--- src/rtl/mips_pkg.sv ---
// Shared definitions for the pipelined MIPS core: opcodes, branch encodings,
// field widths and the decoder control bundle carried down the pipe.
package mips_pkg;

  localparam int REGW   = 5;
  localparam int OPW    = 6;
  localparam int FUNW   = 6;
  localparam int ALUOPW = 3;
  localparam int BRW    = 2;

  localparam logic [OPW-1:0] OP_RTYPE = 6'b000000;
  localparam logic [OPW-1:0] OP_J     = 6'b000010;
  localparam logic [OPW-1:0] OP_BEQ   = 6'b000100;
  localparam logic [OPW-1:0] OP_BNE   = 6'b000101;
  localparam logic [OPW-1:0] OP_ADDI  = 6'b001000;
  localparam logic [OPW-1:0] OP_SLTI  = 6'b001010;
  localparam logic [OPW-1:0] OP_ANDI  = 6'b001100;
  localparam logic [OPW-1:0] OP_ORI   = 6'b001101;
  localparam logic [OPW-1:0] OP_XORI  = 6'b001110;
  localparam logic [OPW-1:0] OP_LW    = 6'b100011;
  localparam logic [OPW-1:0] OP_SW    = 6'b101011;

  localparam logic [BRW-1:0] BR_NONE = 2'b00;
  localparam logic [BRW-1:0] BR_BEQ  = 2'b01;
  localparam logic [BRW-1:0] BR_BNE  = 2'b10;

  // Decoder control bundle as stored in ID/EX.
  typedef struct packed {
    logic              reg_dst;
    logic              alu_src;
    logic              mem_to_reg;
    logic              reg_write;
    logic              mem_read;
    logic              mem_write;
    logic              jump;
    logic [ALUOPW-1:0] alu_op;
    logic [BRW-1:0]    branch;
  } ctrl_t;

  // An unsupported opcode leaves decoder outputs unknown; store them as 0
  // so a garbage instruction can never write state downstream.
  function automatic ctrl_t clean_ctrl(input ctrl_t c);
    logic [$bits(ctrl_t)-1:0] raw;
    logic [$bits(ctrl_t)-1:0] res;
    raw = c;
    res = '0;
    for (int i = 0; i < $bits(ctrl_t); i++) begin
      res[i] = (raw[i] === 1'b1);
    end
    return ctrl_t'(res);
  endfunction

endpackage

--- src/rtl/load_use_detect.sv ---
// Load-use hazard detector: flags an ID instruction that reads the register
// a load currently in EX is about to write.
module load_use_detect
  import mips_pkg::*;
(
  input  logic [OPW-1:0]  id_op,
  input  logic [REGW-1:0] id_rs,
  input  logic [REGW-1:0] id_rt,
  input  logic            ex_valid,
  input  logic            ex_MemRead,
  input  logic [REGW-1:0] ex_rt,
  output logic            lu
);

  logic uses_rs;
  logic uses_rt;

  // Decide which source fields the ID instruction really reads, then match.
  always_comb begin
    // NOTE: every output of a combinational block gets a default first so no path can infer a latch.
    uses_rs = 1'b0;
    uses_rt = 1'b0;
    lu      = 1'b0;
    uses_rs = (id_op != OP_J);
    uses_rt = (id_op == OP_RTYPE) || (id_op == OP_SW) ||
              (id_op == OP_BEQ)   || (id_op == OP_BNE);
    if (ex_valid && ex_MemRead && (ex_rt != '0)) begin
      lu = (uses_rs && (ex_rt == id_rs)) || (uses_rt && (ex_rt == id_rt));
    end
  end

endmodule

--- src/rtl/id_ex_stage.sv ---
// ID/EX pipeline register with load-use bubble insertion, flush, external
// hold and a saturating bubble counter for performance debug.
module id_ex_stage
  import mips_pkg::*;
#(
  parameter int DW   = 32,
  parameter int CNTW = 16
) (
  input  logic              clk,
  input  logic              rst,
  input  logic [OPW-1:0]    id_op,
  input  logic              id_RegDst,
  input  logic              id_ALUSrc,
  input  logic              id_MemtoReg,
  input  logic              id_RegWrite,
  input  logic              id_MemRead,
  input  logic              id_MemWrite,
  input  logic              id_Jump,
  input  logic [ALUOPW-1:0] id_ALUOp,
  input  logic [BRW-1:0]    id_Branch,
  input  logic [DW-1:0]     id_pc4,
  input  logic [DW-1:0]     id_rd1,
  input  logic [DW-1:0]     id_rd2,
  input  logic [DW-1:0]     id_imm,
  input  logic [REGW-1:0]   id_rs,
  input  logic [REGW-1:0]   id_rt,
  input  logic [REGW-1:0]   id_rd,
  input  logic [FUNW-1:0]   id_funct,
  input  logic              flush,
  input  logic              hold,
  output logic              ex_RegDst,
  output logic              ex_ALUSrc,
  output logic              ex_MemtoReg,
  output logic              ex_RegWrite,
  output logic              ex_MemRead,
  output logic              ex_MemWrite,
  output logic              ex_Jump,
  output logic [ALUOPW-1:0] ex_ALUOp,
  output logic [BRW-1:0]    ex_Branch,
  output logic [DW-1:0]     ex_pc4,
  output logic [DW-1:0]     ex_rd1,
  output logic [DW-1:0]     ex_rd2,
  output logic [DW-1:0]     ex_imm,
  output logic [REGW-1:0]   ex_rs,
  output logic [REGW-1:0]   ex_rt,
  output logic [REGW-1:0]   ex_rd,
  output logic [FUNW-1:0]   ex_funct,
  output logic              ex_valid,
  output logic              pc_write,
  output logic              ifid_write,
  output logic [CNTW-1:0]   bubble_cnt
);

  typedef struct packed {
    ctrl_t             ctrl;
    logic              valid;
    logic [DW-1:0]     pc4;
    logic [DW-1:0]     rd1;
    logic [DW-1:0]     rd2;
    logic [DW-1:0]     imm;
    logic [REGW-1:0]   rs;
    logic [REGW-1:0]   rt;
    logic [REGW-1:0]   rd;
    logic [FUNW-1:0]   funct;
  } stage_t;

  stage_t stage_q;
  stage_t stage_d;
  ctrl_t  id_ctrl;
  logic   lu;

  load_use_detect u_load_use_detect (
    .id_op      (id_op),
    .id_rs      (id_rs),
    .id_rt      (id_rt),
    .ex_valid   (stage_q.valid),
    .ex_MemRead (stage_q.ctrl.mem_read),
    .ex_rt      (stage_q.rt),
    .lu         (lu)
  );

  // Stall upstream while a load-use bubble is pending or the pipe is frozen.
  assign pc_write   = ~(lu | hold);
  assign ifid_write = ~(lu | hold);

  // Assemble the value captured on a normal load, with control sanitised.
  always_comb begin
    id_ctrl = '{reg_dst: id_RegDst, alu_src: id_ALUSrc, mem_to_reg: id_MemtoReg,
                reg_write: id_RegWrite, mem_read: id_MemRead,
                mem_write: id_MemWrite, jump: id_Jump, alu_op: id_ALUOp,
                branch: id_Branch};
    stage_d       = '0;
    stage_d.ctrl  = clean_ctrl(id_ctrl);
    stage_d.valid = 1'b1;
    stage_d.pc4   = id_pc4;
    stage_d.rd1   = id_rd1;
    stage_d.rd2   = id_rd2;
    stage_d.imm   = id_imm;
    stage_d.rs    = id_rs;
    stage_d.rt    = id_rt;
    stage_d.rd    = id_rd;
    stage_d.funct = id_funct;
  end

  // Pipeline register: reset/flush clear, hold freezes, load-use inserts a bubble.
  always_ff @(posedge clk) begin
    // NOTE: sequential state uses non-blocking assignments so every register samples pre-edge values.
    if (rst || flush) begin
      stage_q <= '0;
    end else if (!hold) begin
      stage_q <= lu ? '0 : stage_d;
    end
  end

  // Saturating bubble counter; only real inserted bubbles count.
  always_ff @(posedge clk) begin
    if (rst) begin
      bubble_cnt <= '0;
    end else if (!flush && !hold && lu && (bubble_cnt != '1)) begin
      bubble_cnt <= bubble_cnt + CNTW'(1);
    end
  end

  assign ex_RegDst   = stage_q.ctrl.reg_dst;
  assign ex_ALUSrc   = stage_q.ctrl.alu_src;
  assign ex_MemtoReg = stage_q.ctrl.mem_to_reg;
  assign ex_RegWrite = stage_q.ctrl.reg_write;
  assign ex_MemRead  = stage_q.ctrl.mem_read;
  assign ex_MemWrite = stage_q.ctrl.mem_write;
  assign ex_Jump     = stage_q.ctrl.jump;
  assign ex_ALUOp    = stage_q.ctrl.alu_op;
  assign ex_Branch   = stage_q.ctrl.branch;
  assign ex_valid    = stage_q.valid;
  assign ex_pc4      = stage_q.pc4;
  assign ex_rd1      = stage_q.rd1;
  assign ex_rd2      = stage_q.rd2;
  assign ex_imm      = stage_q.imm;
  assign ex_rs       = stage_q.rs;
  assign ex_rt       = stage_q.rt;
  assign ex_rd       = stage_q.rd;
  assign ex_funct    = stage_q.funct;

endmodule

--- config.mk ---
export PLATFORM = ihp-sg13g2
export DESIGN_NAME = id_ex_stage
export DESIGN_NICKNAME = d
export VERILOG_FILES = /design/src/rtl/mips_pkg.sv /design/src/rtl/load_use_detect.sv /design/src/rtl/id_ex_stage.sv
export SDC_FILE = /design/constraint.sdc
export NUM_CORES = 1
export LEC_CHECK = 0
export ABC_AREA = 1
export BUFFER_PORTS_ARGS = -buffer_cell sg13g2_buf_2
export CORE_ASPECT_RATIO = 2
export CORE_MARGIN = 25
export CORE_UTILIZATION = 52
export DETAILED_ROUTE_END_ITERATION = 8
export PLACE_DENSITY_LB_ADDON = 0.05
export SLEW_MARGIN = 10
export SYNTH_ARGS = -nofsm -noshare
export SYNTH_HDL_FRONTEND = slang
export SYNTH_SLANG_ARGS = --single-unit
--- constraint.sdc ---
create_clock -name clk -period 3.8 [get_ports clk]
set_input_delay 0.19 -clock clk [delete_from_list [all_inputs] [get_ports clk]]
set_output_delay 0.19 -clock clk [all_outputs]
set_load 0.05 [all_outputs]
======== Yosys cells after proc, flatten, opt, wreduce, memory -nomap -nowiden ========
Index checks and enable logic that the tools add are counted.
operators by class
  shift-type cells ........................ 0
  bitwise logic cells ..................... 2
  div/mod/pow operators ................... 0
  $mul .................................... 0
  add/subtract/negate cells ............... 1
  order comparisons ....................... 0
  eq/ne operators ......................... 19
  multiplexer cells ....................... 2
  reductions and logical operators ........ 16
operator list
  cell                     number
  $mux W162                1
  $add A16 B1 Y16 const B  1
  $ne A16 B16 Y1 const B   1
  $eq A6 B3 Y1 const B     2
  $eqx A1 B1 Y1 const B    12
  $eq A5 B5 Y1             2
  $logic_and A1 B1 Y1      7
  $eq A6 B6 Y1 const B     1
  $logic_not A6 Y1         1
  $ne A6 B2 Y1 const B     1
  $logic_or A1 B1 Y1       5
  $reduce_bool A5 Y1       1
  $logic_not A1 Y1         2
  $mux W1                  1
  $not A1 Y1               1
  $or A1 B1 Y1             1
storage, ports and cells
  latch bits .............................. 0
  memory bits (writable) .................. 0
  memories ................................ 0
  output and inout port bits .............. 180
  bits in registers ....................... 178
  ROM bits ................................ 0

======== Depth between registers and ports, before layout ========
Gate-level depths: netlist (run 1).
  word-level depth ........................ 9
  mapped depth ............................ 14
  depth with buffers taken out ............ 12

======== Modules after synthesis ========
Synthesis (run 1) repeated with hierarchy kept, for this count alone.
second synthesis, totals
  cell total of the unflattened synthesis .. 703
  area total of the unflattened synthesis .. 13431.3 µm²
by module, submodules not included
  module           instances  seq. area each (µm²)  cells each  area an instance (µm²)
  id_ex_stage      1          8720.0                665         13070.3
  load_use_detect  1          0.0                   38          361.1

======== Worst setup path before layout (run 1) ========
OpenSTA, ideal clock, no wires.
  kind .................................... register to register
  from .................................... reg bubble_cnt[0]
  to ...................................... reg bubble_cnt[10]
  setup slack ............................. 1911 ps
  arrival time ............................ 1766 ps
  library setup time ...................... 123 ps
  buffers on the path ..................... 2
  required time ........................... 3677 ps
  cell stages (with the launch flop) ...... 13
  clock period less this slack ............ 1889 ps
  path through ............................ dfrbpq_1 -> nand2_2 -> nor3_2 -> nand4_1 -> nor3_2 -> nand4_1 -> nor3_2 -> nand3_1 -> buf_4 -> nand2_2 -> buf_8 -> nand2_1 -> a21oi_1
between the ends
  cells in the longest elaborated chain, start to end .. 2
ends and longest elaborated chain
  what                                                     line                text
  start, declared                                          id_ex_stage.sv:51   output logic [CNTW-1:0] bubble_cnt
  start signal, assigned                                   id_ex_stage.sv:120  bubble_cnt <= bubble_cnt + CNTW'(1);
  branches (longest 2 deep; another with $add A16 B1 Y16)  n/a
Several ways; the timed one is not identified.
A chain may end at the register's enable or synchronous reset.

======== Worst setup path in the final report (run 1) ========
  from .................................... reg stage_q, in the netlist ex_rt[2]
  to ...................................... out ifid_write
between the ends
  cells in the longest elaborated chain, start to end .. 6
ends and longest elaborated chain
  what                    line                   text
  start, declared         id_ex_stage.sv:67      stage_t stage_q;
  start signal, assigned  id_ex_stage.sv:111     stage_q <= lu ? '0 : stage_d;
  $eq A5 B5 Y1            load_use_detect.sv:28  lu = (uses_rs && (ex_rt == id_rs)) || (uses_rt && (ex_rt == id_rt));
  $logic_and A1 B1 Y1     load_use_detect.sv:28
  $logic_or A1 B1 Y1      load_use_detect.sv:28
  $mux W1 *               load_use_detect.sv:27  if (ex_valid && ex_MemRead && (ex_rt != '0)) begin
  $or A1 B1 Y1 *          id_ex_stage.sv:84      assign ifid_write = ~(lu | hold);
  $not A1 Y1 *            id_ex_stage.sv:84
  end, declared           id_ex_stage.sv:50      output logic ifid_write,
Every way passes the cells marked *; elsewhere a longest branch is shown, timed or not.

==> results of run 1 <==
synthesized netlist by cell type:
master      n
nor3_1      4
nand2_2     3
xor2_1      4
nor2b_1    10
o21ai_1     5
inv_2       1
tiehi       1
nand3_1     9
a21oi_1     9
buf_8       3
buf_2       1
inv_1      15
nand2b_1    5
nor3_2      3
xnor2_1    14
a22oi_1   161
nor2_1    178
nand2_1    37
buf_1      55
dfrbpq_1  178
and2_1      1
nor4_1      1
buf_4       1
nand4_1     4
layer usage:
layer	vias to the layer above	track usage, %
Metal3	165	18.4
Metal4	0	0.307
Metal1	3741	-
Metal5	-	0
Metal2	3220	27.5
tightest hold or removal path, cell delays in order:
cell     delay [ps]
buf_2            60
a22oi_1          60
nor2_1           40
through the flow:
| stage | utilization (%) | std cells | setup slack [ps] | power [uW] | instance area, sq um |
|---|---|---|---|---|---|
| floorplan | - | 880 | 1910 | 2820 | 14700 |
| global placement | 71.4 | 1252 | 1700 | 2960 | 18000 |
| detailed placement | 71.4 | 1252 | 1580 | 2970 | 18000 |
| CTS | 79.9 | 1348 | 1470 | 4840 | 20100 |
| global route | 80.5 | 1358 | 1320 | 4970 | 20300 |
| finish | 80.5 | 1358 | 1490 | 4840 | 20300 |
power by group through the flow:
stage / Clock, uW / Sequential, uW / Combinational [uW]
after global placement: 0 / 2640 / 324
after detailed placement: 0 / 2640 / 329
after floorplan: 0 / 2720 / 106
after global routing: 1950 / 2620 / 394
after CTS: 1870 / 2620 / 352
final: 1860 / 2620 / 366
flip-flops by register name, indices dropped and copies added (netlist names):
signal,flops
ex_Branch,2
bubble_cnt,16
ex_imm,32
ex_ALUSrc,1
ex_MemWrite,1
ex_rd2,32
ex_Jump,1
ex_MemRead,1
ex_funct,6
ex_valid,1
ex_rs,5
ex_RegDst,1
ex_MemtoReg,1
ex_ALUOp,3
ex_rd,5
ex_rd1,32
ex_RegWrite,1
ex_pc4,32
ex_rt,5
cells by family after synthesis:
logic type / Yosys count
compound gates: 175
flops: 178
other cells: 1
simple gates: 255
buf+inv: 76
xor+xnor: 18
layout make-up:
type                            instances  area [sq um]  share of cell area [%]
Tie cell                              178          1290                    6.38
Clock inverter                         14          76.2                   0.376
Multi-Input combinational cell        448          4100                    20.2
Timing Repair Buffer                  475          4470                    22.1
Inverter                               16          88.9                   0.439
Clock buffer                           49          1500                    7.43
Sequential cell                       178          8720                    43.1
worst max-delay path by stage:
stage                           to  cells past startpoint
floorplan           bubble_cnt[10]                     12
global route            ifid_write                     11
detailed placement  bubble_cnt[10]                     11
finish                  ifid_write                     11
global placement     bubble_cnt[3]                     12
CTS                     ifid_write                     11
layout by cell type (no fill, tap or decap):
cell type	netlist	layout
a21oi_1	9	9
a22oi_1	161	161
and2_1	1	1
buf_1	55	82
buf_16	0	16
buf_2	1	350
buf_8	3	33
dfrbpq_1	178	178
dlygate4sd3_1	0	43
inv_1	15	29
inv_2	1	1
nand2_1	37	37
nand2_2	3	3
nand2b_1	5	5
nand3_1	9	9
nand4_1	4	4
nor2_1	178	178
nor2b_1	10	10
nor3_1	4	4
nor3_2	3	3
nor4_1	1	1
o21ai_1	5	5
tiehi	1	178
xnor2_1	14	14
xor2_1	4	4
==> results.ini, run 1 <==
[sta]
worst_pin_slew_ps = 444
setup_viol = 0
finalHoldViolCount = 0
finalMaxSlewViolations = 0
rsz0062_at_grt = false
hold_slack_ps = 19.4
drv_fanout = 1
skew_ps = 5.06
fin_crit_sh_pct = 60.8
tns_ps = 0
maxSlewHeadroom_pct = 82.3
fmax_ghz = 0.433
fin_crit_ps = 2310

[setup_path]
worstSetupEndpointType = primary output
cp_slowest_stage_delay_ps = 250
cp_cell_sequence = xor2_1 -> nor4_1 -> nand2_1 -> nand2_1 -> and2_1 -> nor2_1 -> buf_1 -> buf_1 -> buf_1 -> buf_1 -> buf_2
crit_path_top_delay_cell = dfrbpq_1
cp_common_cell = buf_1
startpoint_type = flop
required_ps = 3610
cp_max_fo = 8
r2r_slack_ps = 1590
path_class = flop to primary output
reg2reg_depth = 11
r2r-start = bubble_cnt[0]
critPathTopFamily = buffers and inverters
reg2reg_to = bubble_cnt[10]
crit_arrival_ps = 2120
cp_num_buf_inv = 5
cp-startpoint = ex_rt[2]

[yosys]
synthTopCellsByArea = dfrbpq_1 65%, a22oi_1 13%, nor2_1 9.6%
synth.distinct_cells = 24
ys_seq_elements = 178
synth_top_area_share_pct = 65.1
muxShareOfSynthArea_pct = 0
syn_area_sq_um = 13400
syn_avg_cell_area_sq_um = 19.1
ys_warn_count = 1
seq_area_frac_synth_pct = 65.1
synth-xor-area-share_pct = 1.95
synth_cells = 703
synth-compound-area-share_pct = 14.0
synth_comb_area_leader = simple AND/OR/NAND/NOR gates
synth_area_leader_cell = dfrbpq_1
synth-simple-area-share_pct = 14.6

[power_and_ir_drop]
clkPwrFrac_pct = 38.4
p_comb_share_pct = 7.6
p_sw_uw = 845
ir_worst_vdd_uv = 3980
p_sw_share_pct = 17.5
p_int_uw = 3990
p_leak_uw = 0.447
power-per-cell-area_nw_per_um2 = 239
seqPwrFrac_pct = 54.1

[routing]
wl_metal4_mm = 1.18
drtPass1Iterations = 4
viasPerCell = 5.25
drc_errors = 0
via_count = 7126
antenna_violating_nets_post_route = 0
top_layer = Metal4
routedWlPerCell_microns = 28.9
dr_wl_metal3_mm = 18.4
wl_metal2_mm = 19.7
routed_wl_mm = 39.3
drt-initial-drc-count = 401

[clocking]
postCtsSetupBuffers = 0
htree_levels = 5
cts_resized = 0
cts-buffers-inserted = 49
clk_pin_slew_ps = 30
cts.sinks = 178
cts_tree = done
clk_path_buf_depth = 3
cts-root-buf = buf_8
clkLatencyLatePin_ps = 360
hold_buffers = 33

[job]
drv_cap = 0

[final_layout]
nets = 1517
fillers = 1064
diodes = 0
final_layout_size_suffix_gt1_share_pct = 29.9
area_growth_pct = 51.0

[hold_path]
min_path_cells = 3
worstHoldEndpoint = ex_pc4[26]
hp-start = id_pc4[26]
hp-class = input pin to flop

[grt]
gr-usage-all-layers_pct = 11.3
grt-ovfl-total = 0
first_global_vias = 7313
antenna_found_initial = 0
grt_pass1_wl_mm = 56.2
grt_max_degree = 17

[floorplanning]
fp.dieArea_sq_um = 45300
num_rows = 59
fp.dieW_microns = 164
tap_cells = 0
ios = 351
core-area_sq_um = 25200
die_h_microns = 277
initial_utilization_pct = 53.3

[placed_design]
gp_congestion = 0.638
io_buffers = 350
hpwlAfterDp_mm = 31.2

[status]
status = complete, but fails checks
failed_checks = max-fanout violations

Power figures use the tool's default switching activity.
==> inputs of run 2 (changes only) <==
--- a/config.mk
+++ b/config.mk
@@ -9,7 +9,7 @@
 export BUFFER_PORTS_ARGS = -buffer_cell sg13g2_buf_2
 export CORE_ASPECT_RATIO = 2
 export CORE_MARGIN = 25
-export CORE_UTILIZATION = 52
+export CORE_UTILIZATION = 44
 export DETAILED_ROUTE_END_ITERATION = 8
 export PLACE_DENSITY_LB_ADDON = 0.05
 export SLEW_MARGIN = 10
==> constraint.sdc (replaced) <==
create_clock -name clk -period 1.9 [get_ports clk]
set_input_delay 0.095 -clock clk [delete_from_list [all_inputs] [get_ports clk]]
set_output_delay 0.095 -clock clk [all_outputs]
set_load 0.05 [all_outputs]
==> results.ini, run 2 (synthesis gave the netlist of run 1 again) <==
[hold_path]
hp-class = input pin to flop
min_path_cells = 3  ; unchanged

[final_layout]
nets = 1648  ; +8.6%
layout_common_cells = 355 x buf_2, 178 x nor2_1, 178 x tiehi
area_growth_pct = 66.9
fin_area_sq_um = 22400  ; +10%
final_common_cell = buf_2
diodes = 0  ; unchanged
fin_cells = 1489  ; +9.6%
final_layout_size_suffix_gt1_share_pct = 28.3  ; -1.6 points

[routing]
antenna_violating_nets_post_route = 0  ; unchanged
viasPerCell = 5.24  ; about the same
drt-initial-drc-count = 430  ; +7.2%
drc_errors = 0  ; unchanged
via_count = 7808  ; +9.6%
drtPass1Iterations = 4  ; unchanged
routedWlPerCell_microns = 28.6  ; -1.0%
routed_wl_mm = 42.6  ; +8.5%

[floorplanning]
ios = 351  ; unchanged
die_h_microns = 297  ; +7.1%
tap_cells = 0  ; unchanged
fp.dieArea_sq_um = 51500  ; +14%
fp.dieW_microns = 173  ; +6.0%
num_rows = 64  ; +8.5%
core-area_sq_um = 29700  ; +18%
initial_utilization_pct = 45.1  ; -8.2 points

[setup_path]
reg2reg_depth = 12  ; +1
path_class = flop to primary output
crit_arrival_ps = 1630  ; -490 ps
worstSetupEndpointType = primary output
required_ps = 1800  ; -1810 ps
cp_max_fo = 8  ; unchanged
startpoint_type = flop

[clocking]
clkLatencyLatePin_ps = 370  ; about the same
cts_tree = done
cts-root-buf = buf_8
htree_levels = 5  ; unchanged
cts.sinks = 178  ; unchanged
cts-buffers-inserted = 49  ; unchanged
postCtsSetupBuffers = 0  ; unchanged
clk_path_buf_depth = 3  ; unchanged
clk_pin_slew_ps = 30  ; about the same

[sta]
fin_crit_ps = 1730
tns_ps = 0  ; unchanged
drv_fanout = 1  ; unchanged
fmax_ghz = 0.578
fin_crit_sh_pct = 91.0
setup_viol = 0  ; unchanged
finalHoldViolCount = 0  ; unchanged
maxSlewHeadroom_pct = 90.0  ; +7.7 points
hold_slack_ps = 264  ; +244 ps
worst_pin_slew_ps = 252  ; -192 ps
skew_ps = 6.46  ; +1.40 ps
rsz0062_at_grt = false
finalMaxSlewViolations = 0  ; unchanged

[grt]
grt-ovfl-total = 0  ; unchanged
grt_pass1_wl_mm = 62.0  ; +10%
gr-usage-all-layers_pct = 10.8  ; -0.59 points
first_global_vias = 8050  ; +10%
grt_max_degree = 17  ; unchanged
antenna_found_initial = 0  ; unchanged

[power_and_ir_drop]
power-per-cell-area_nw_per_um2 = 441  ; +84%
p_leak_uw = 0.653  ; +46%
clkPwrFrac_pct = 37.7  ; -0.7 points
p_sw_share_pct = 17.6  ; +0.099 points
p_int_uw = 8130  ; +100%
ir_worst_vdd_uv = 15500  ; +290%
power_uw = 9860  ; +100%
p_comb_share_pct = 9.2  ; +1.6 points
p_sw_uw = 1730  ; +100%
seqPwrFrac_pct = 53.1  ; -1.0 points

[status]
status = complete, but fails checks
failed_checks = max-fanout violations

[placed_design]
gp_congestion = 0.613  ; -4.0%
hpwlAfterDp_mm = 31.9  ; +2.3%
dp_cells = 1262  ; +0.80%
dpl_cell_area_sq_um = 18100  ; +0.57%
io_buffers = 350  ; unchanged

[job]
drv_cap = 0  ; unchanged

run 2: layout make-up:
class,instances,area (sq um)
clock buffers,49,1500
repair buffers,606,6580
multi-input cells,448,4110
tie cells,178,1290
flip-flops and latches,178,8730
inverters,16,88.9
fillers,1246,7350
clock inverters,14,76.2
run 2: critical path, stage by stage, from the launching register on:
cell	delay (ps)
dfrbpq_1	250
xor2_1	140
nor3_1	60
nand4_1	40
nand2_1	70
and2_1	80
nor2_1	110
buf_8	120
buf_2	120
buf_4	140
buf_4	130
run 2: stage by stage:
stage,utilization (%),setup slack [ps]
6_report,75.3,171
5_1_grt,75.3,4.18
4_1_cts,75.2,4.90
3_5_place_dp,60.8,287
3_3_place_gp,60.8,347
2_1_floorplan,-,11.3
run 2: path summary, 6_finish.rpt:
path	startpoint	endpoint	slack, ps
setup / recovery	ex_rt[3]	ifid_write	170
hold / removal	rst	bubble_cnt[12]	260
setup reg to reg	bubble_cnt[1]	bubble_cnt[6]	260
hold reg to reg	ex_rd1[12]	ex_rd1[12]	330
run 2: what timing repair did:
| action | in CTS | in global routing |
|---|---|---|
| setup endpoints to repair | 2 | 2 |
| gates cloned | 0 | 0 |
| resized for setup | 2 | 9 |
| hold buffers | 164 | 0 |
| hold endpoints to repair | 167 | 0 |
run 2: power by group through the flow:
stage / Sequential (uW) / Clock, uW / Combinational (uW)
after global placement: 5280 / 0 / 664
after detailed placement: 5280 / 0 / 666
after global routing: 5240 / 3930 / 970
after floorplan: 5440 / 0 / 213
final: 5240 / 3720 / 907
after CTS: 5230 / 3770 / 883
run 2: layer usage:
metal | wire (microns) | global-route usage, % | vias up
Metal5 | 4 | 0 | -
Metal4 | 1050 | 0.179 | 2
Metal3 | 18900 | 16.6 | 186
Metal2 | 22700 | 27.4 | 3629
Metal1 | - | - | 3991
==> inputs of run 3 (changes only) <==
--- a/config.mk
+++ b/config.mk
@@ -9,7 +9,7 @@
 export BUFFER_PORTS_ARGS = -buffer_cell sg13g2_buf_2
 export CORE_ASPECT_RATIO = 2
 export CORE_MARGIN = 25
-export CORE_UTILIZATION = 44
+export CORE_UTILIZATION = 35
 export DETAILED_ROUTE_END_ITERATION = 8
 export PLACE_DENSITY_LB_ADDON = 0.05
 export SLEW_MARGIN = 10
==> results.ini, run 3 (synthesis gave the netlist of run 1 again) <==
[status]
status = complete, but fails checks
failed_checks = max-fanout violations

[hold_path]
hp-class = input pin to flop
worstHoldEndpoint = bubble_cnt[12]
hp-start = flush
min_path_cells = 5  ; +2

[placed_design]
dpl_worst_slack_ps = 276  ; -11.4 ps
dpl_cell_area_sq_um = 18100  ; +0.17%
hpwlAfterDp_mm = 33.1  ; +3.6%
gp_congestion = 0.599  ; -2.3%
io_buffers = 350  ; unchanged

[sta]
finalHoldViolCount = 0  ; unchanged
setup_viol = 0  ; unchanged
rsz0062_at_grt = false
drv_fanout = 1  ; unchanged
fmax_ghz = 0.583  ; +0.80%
tns_ps = 0  ; unchanged
fin_crit_sh_pct = 90.3  ; -0.72 points
skew_ps = 12.2  ; +5.76 ps
fin_crit_ps = 1720  ; -13.7 ps
finalMaxSlewViolations = 0  ; unchanged
worst_pin_slew_ps = 266  ; +14.5 ps
worst_slack_ps = 185  ; +13.7 ps
maxSlewHeadroom_pct = 89.4  ; -0.58 points

[clocking]
cts-root-buf = buf_8
clk_pin_slew_ps = 30  ; about the same
clk_path_buf_depth = 3  ; unchanged
cts_tree = done
cts-buffers-inserted = 49  ; unchanged
clkLatencyLatePin_ps = 380  ; about the same
htree_levels = 5  ; unchanged
cts.sinks = 178  ; unchanged

[setup_path]
crit_arrival_ps = 1620  ; about the same
r2r-start = bubble_cnt[1]
cp_num_buf_inv = 4  ; unchanged
crit_path_top_delay_cell = dfrbpq_2
reg2reg_to = bubble_cnt[9]
path_class = flop to primary output
critPathTopFamily = simple AND/OR/NAND/NOR gates
reg2reg_depth = 12  ; unchanged
cp_cell_sequence = xnor2_1 -> nand4_1 -> nor4_2 -> nand2_1 -> nand2_1 -> and2_1 -> nor2_2 -> buf_8 -> buf_4 -> buf_8 -> buf_4
worst-path-stages = 11  ; +1
startpoint_type = flop
cp_max_fo = 8  ; unchanged
required_ps = 1800  ; about the same
r2r_slack_ps = 270  ; about the same
worstSetupEndpointType = primary output
cp_slowest_stage_delay_ps = 200  ; -50 ps

[floorplanning]
core-area_sq_um = 37500  ; +26%
ios = 351  ; unchanged
die_h_microns = 327  ; +10%
fp.dieW_microns = 188  ; +8.6%
initial_utilization_pct = 35.8  ; -9.3 points
tap_cells = 0  ; unchanged
fp.dieArea_sq_um = 61600  ; +20%
num_rows = 72  ; +13%

[routing]
drc_errors = 0  ; unchanged
wl_metal2_mm = 21.4  ; -5.7%
antenna_violating_nets_post_route = 0  ; unchanged
routed_wl_mm = 41.9  ; -1.7%
routedWlPerCell_microns = 28.0  ; -2.1%
drt-initial-drc-count = 347  ; -19%
viasPerCell = 4.98  ; -5.0%
dr_wl_metal3_mm = 19.6  ; +3.6%
top_layer = Metal5
drtPass1Iterations = 4  ; unchanged
via_count = 7449  ; -4.6%
wl_metal4_microns = 937  ; -11%

[power_and_ir_drop]
p_leak_uw = 1.12  ; +72%
power-per-cell-area_nw_per_um2 = 440  ; -0.26%
ir_worst_vdd_uv = 36400  ; +140%

[final_layout]
fin_area_sq_um = 22400  ; +0.31%
final_layout_size_suffix_gt1_share_pct = 28.4  ; +0.15 points
finish.utilization_pct = 59.9  ; -15 points
area_growth_pct = 67.4
final_common_cell = buf_2
multi_input_area_sq_um = 4120  ; about the same
regArea_sq_um = 8730  ; about the same
layout_common_cells = 356 x buf_2, 178 x tiehi, 177 x nor2_1
nets = 1654  ; +0.36%
fillers = 1927  ; +55%
diodes = 0  ; unchanged

[grt]
grt_max_degree = 17  ; unchanged
grt_pass1_wl_mm = 61.4  ; -0.98%
grt-ovfl-total = 0  ; unchanged
antenna_found_initial = 0  ; unchanged
gr-usage-all-layers_pct = 9.04  ; -1.7 points
first_global_vias = 7962  ; -1.1%

[job]
drv_cap = 0  ; unchanged

==> run 3: cell count changes in the layout (fill, tap and decap cells not counted), sizes merged <==
cell | previous run | this run
buf | 491 | 499
dlygate4sd3 | 164 | 162
==> run 3: worst min-delay path, cell delays in order <==
cell,delay (ps)
buf_2,60
nor3_1,50
nand2_2,60
nand2_1,50
a21oi_1,60
==> run 3: where the power goes <==
group / switching [uW] / internal (uW) / total, uW
Sequential: 36.1 / 5200 / 5240
Clock: 1210 / 2520 / 3730
Combinational: 485 / 417 / 902
Total: 1730 / 8140 / 9870
==> run 3: layer usage <==
layer	GRT usage (%)	up-vias
Metal5	0	-
Metal4	0.185	2
Metal3	14.6	72
Metal2	22.2	3372
Metal1	-	4003
==> run 3: timing repair <==
item / 4_1_cts / 5_1_grt
pin swaps: 0 / 3
setup buffers: 0 / 4
hold endpoints to repair: 166 / 0
resized for setup: 6 / 10
cloned: 0 / 0
setup endpoints to repair: 2 / 2
hold buffers: 162 / 0
==> run 3: how the worst max path moves through the flow <==
stage          slack [ps]          start              to
5_1_grt                 2       ex_rt[4]        pc_write
3_3_place_gp          310       ex_rt[1]     ex_funct[2]
2_1_floorplan          10  bubble_cnt[0]  bubble_cnt[10]
6_report              180       ex_rt[4]        pc_write
3_5_place_dp          280  bubble_cnt[1]   bubble_cnt[1]
4_1_cts                20       ex_rt[4]      ifid_write
==> run 3: area by class of cell <==
cell class	count	share of cell area [%]
sequential	178	38.9
multi-input combinational	448	18.3
clock inverter	14	0.340
tie	178	5.76
timing repair buffer	612	29.6
clock buffer	49	6.70
inverter	16	0.396
==> run 3: per-stage QoR <==
stage                     power (uW)  hold slack, ps  instances
after floorplan                 5650             148        880
after global placement          5950             270       1265
after detailed placement        5950             276       1266
after CTS                       9920            39.9       1491
after global routing           10200            40.9       1495
final                           9870            66.5       1495
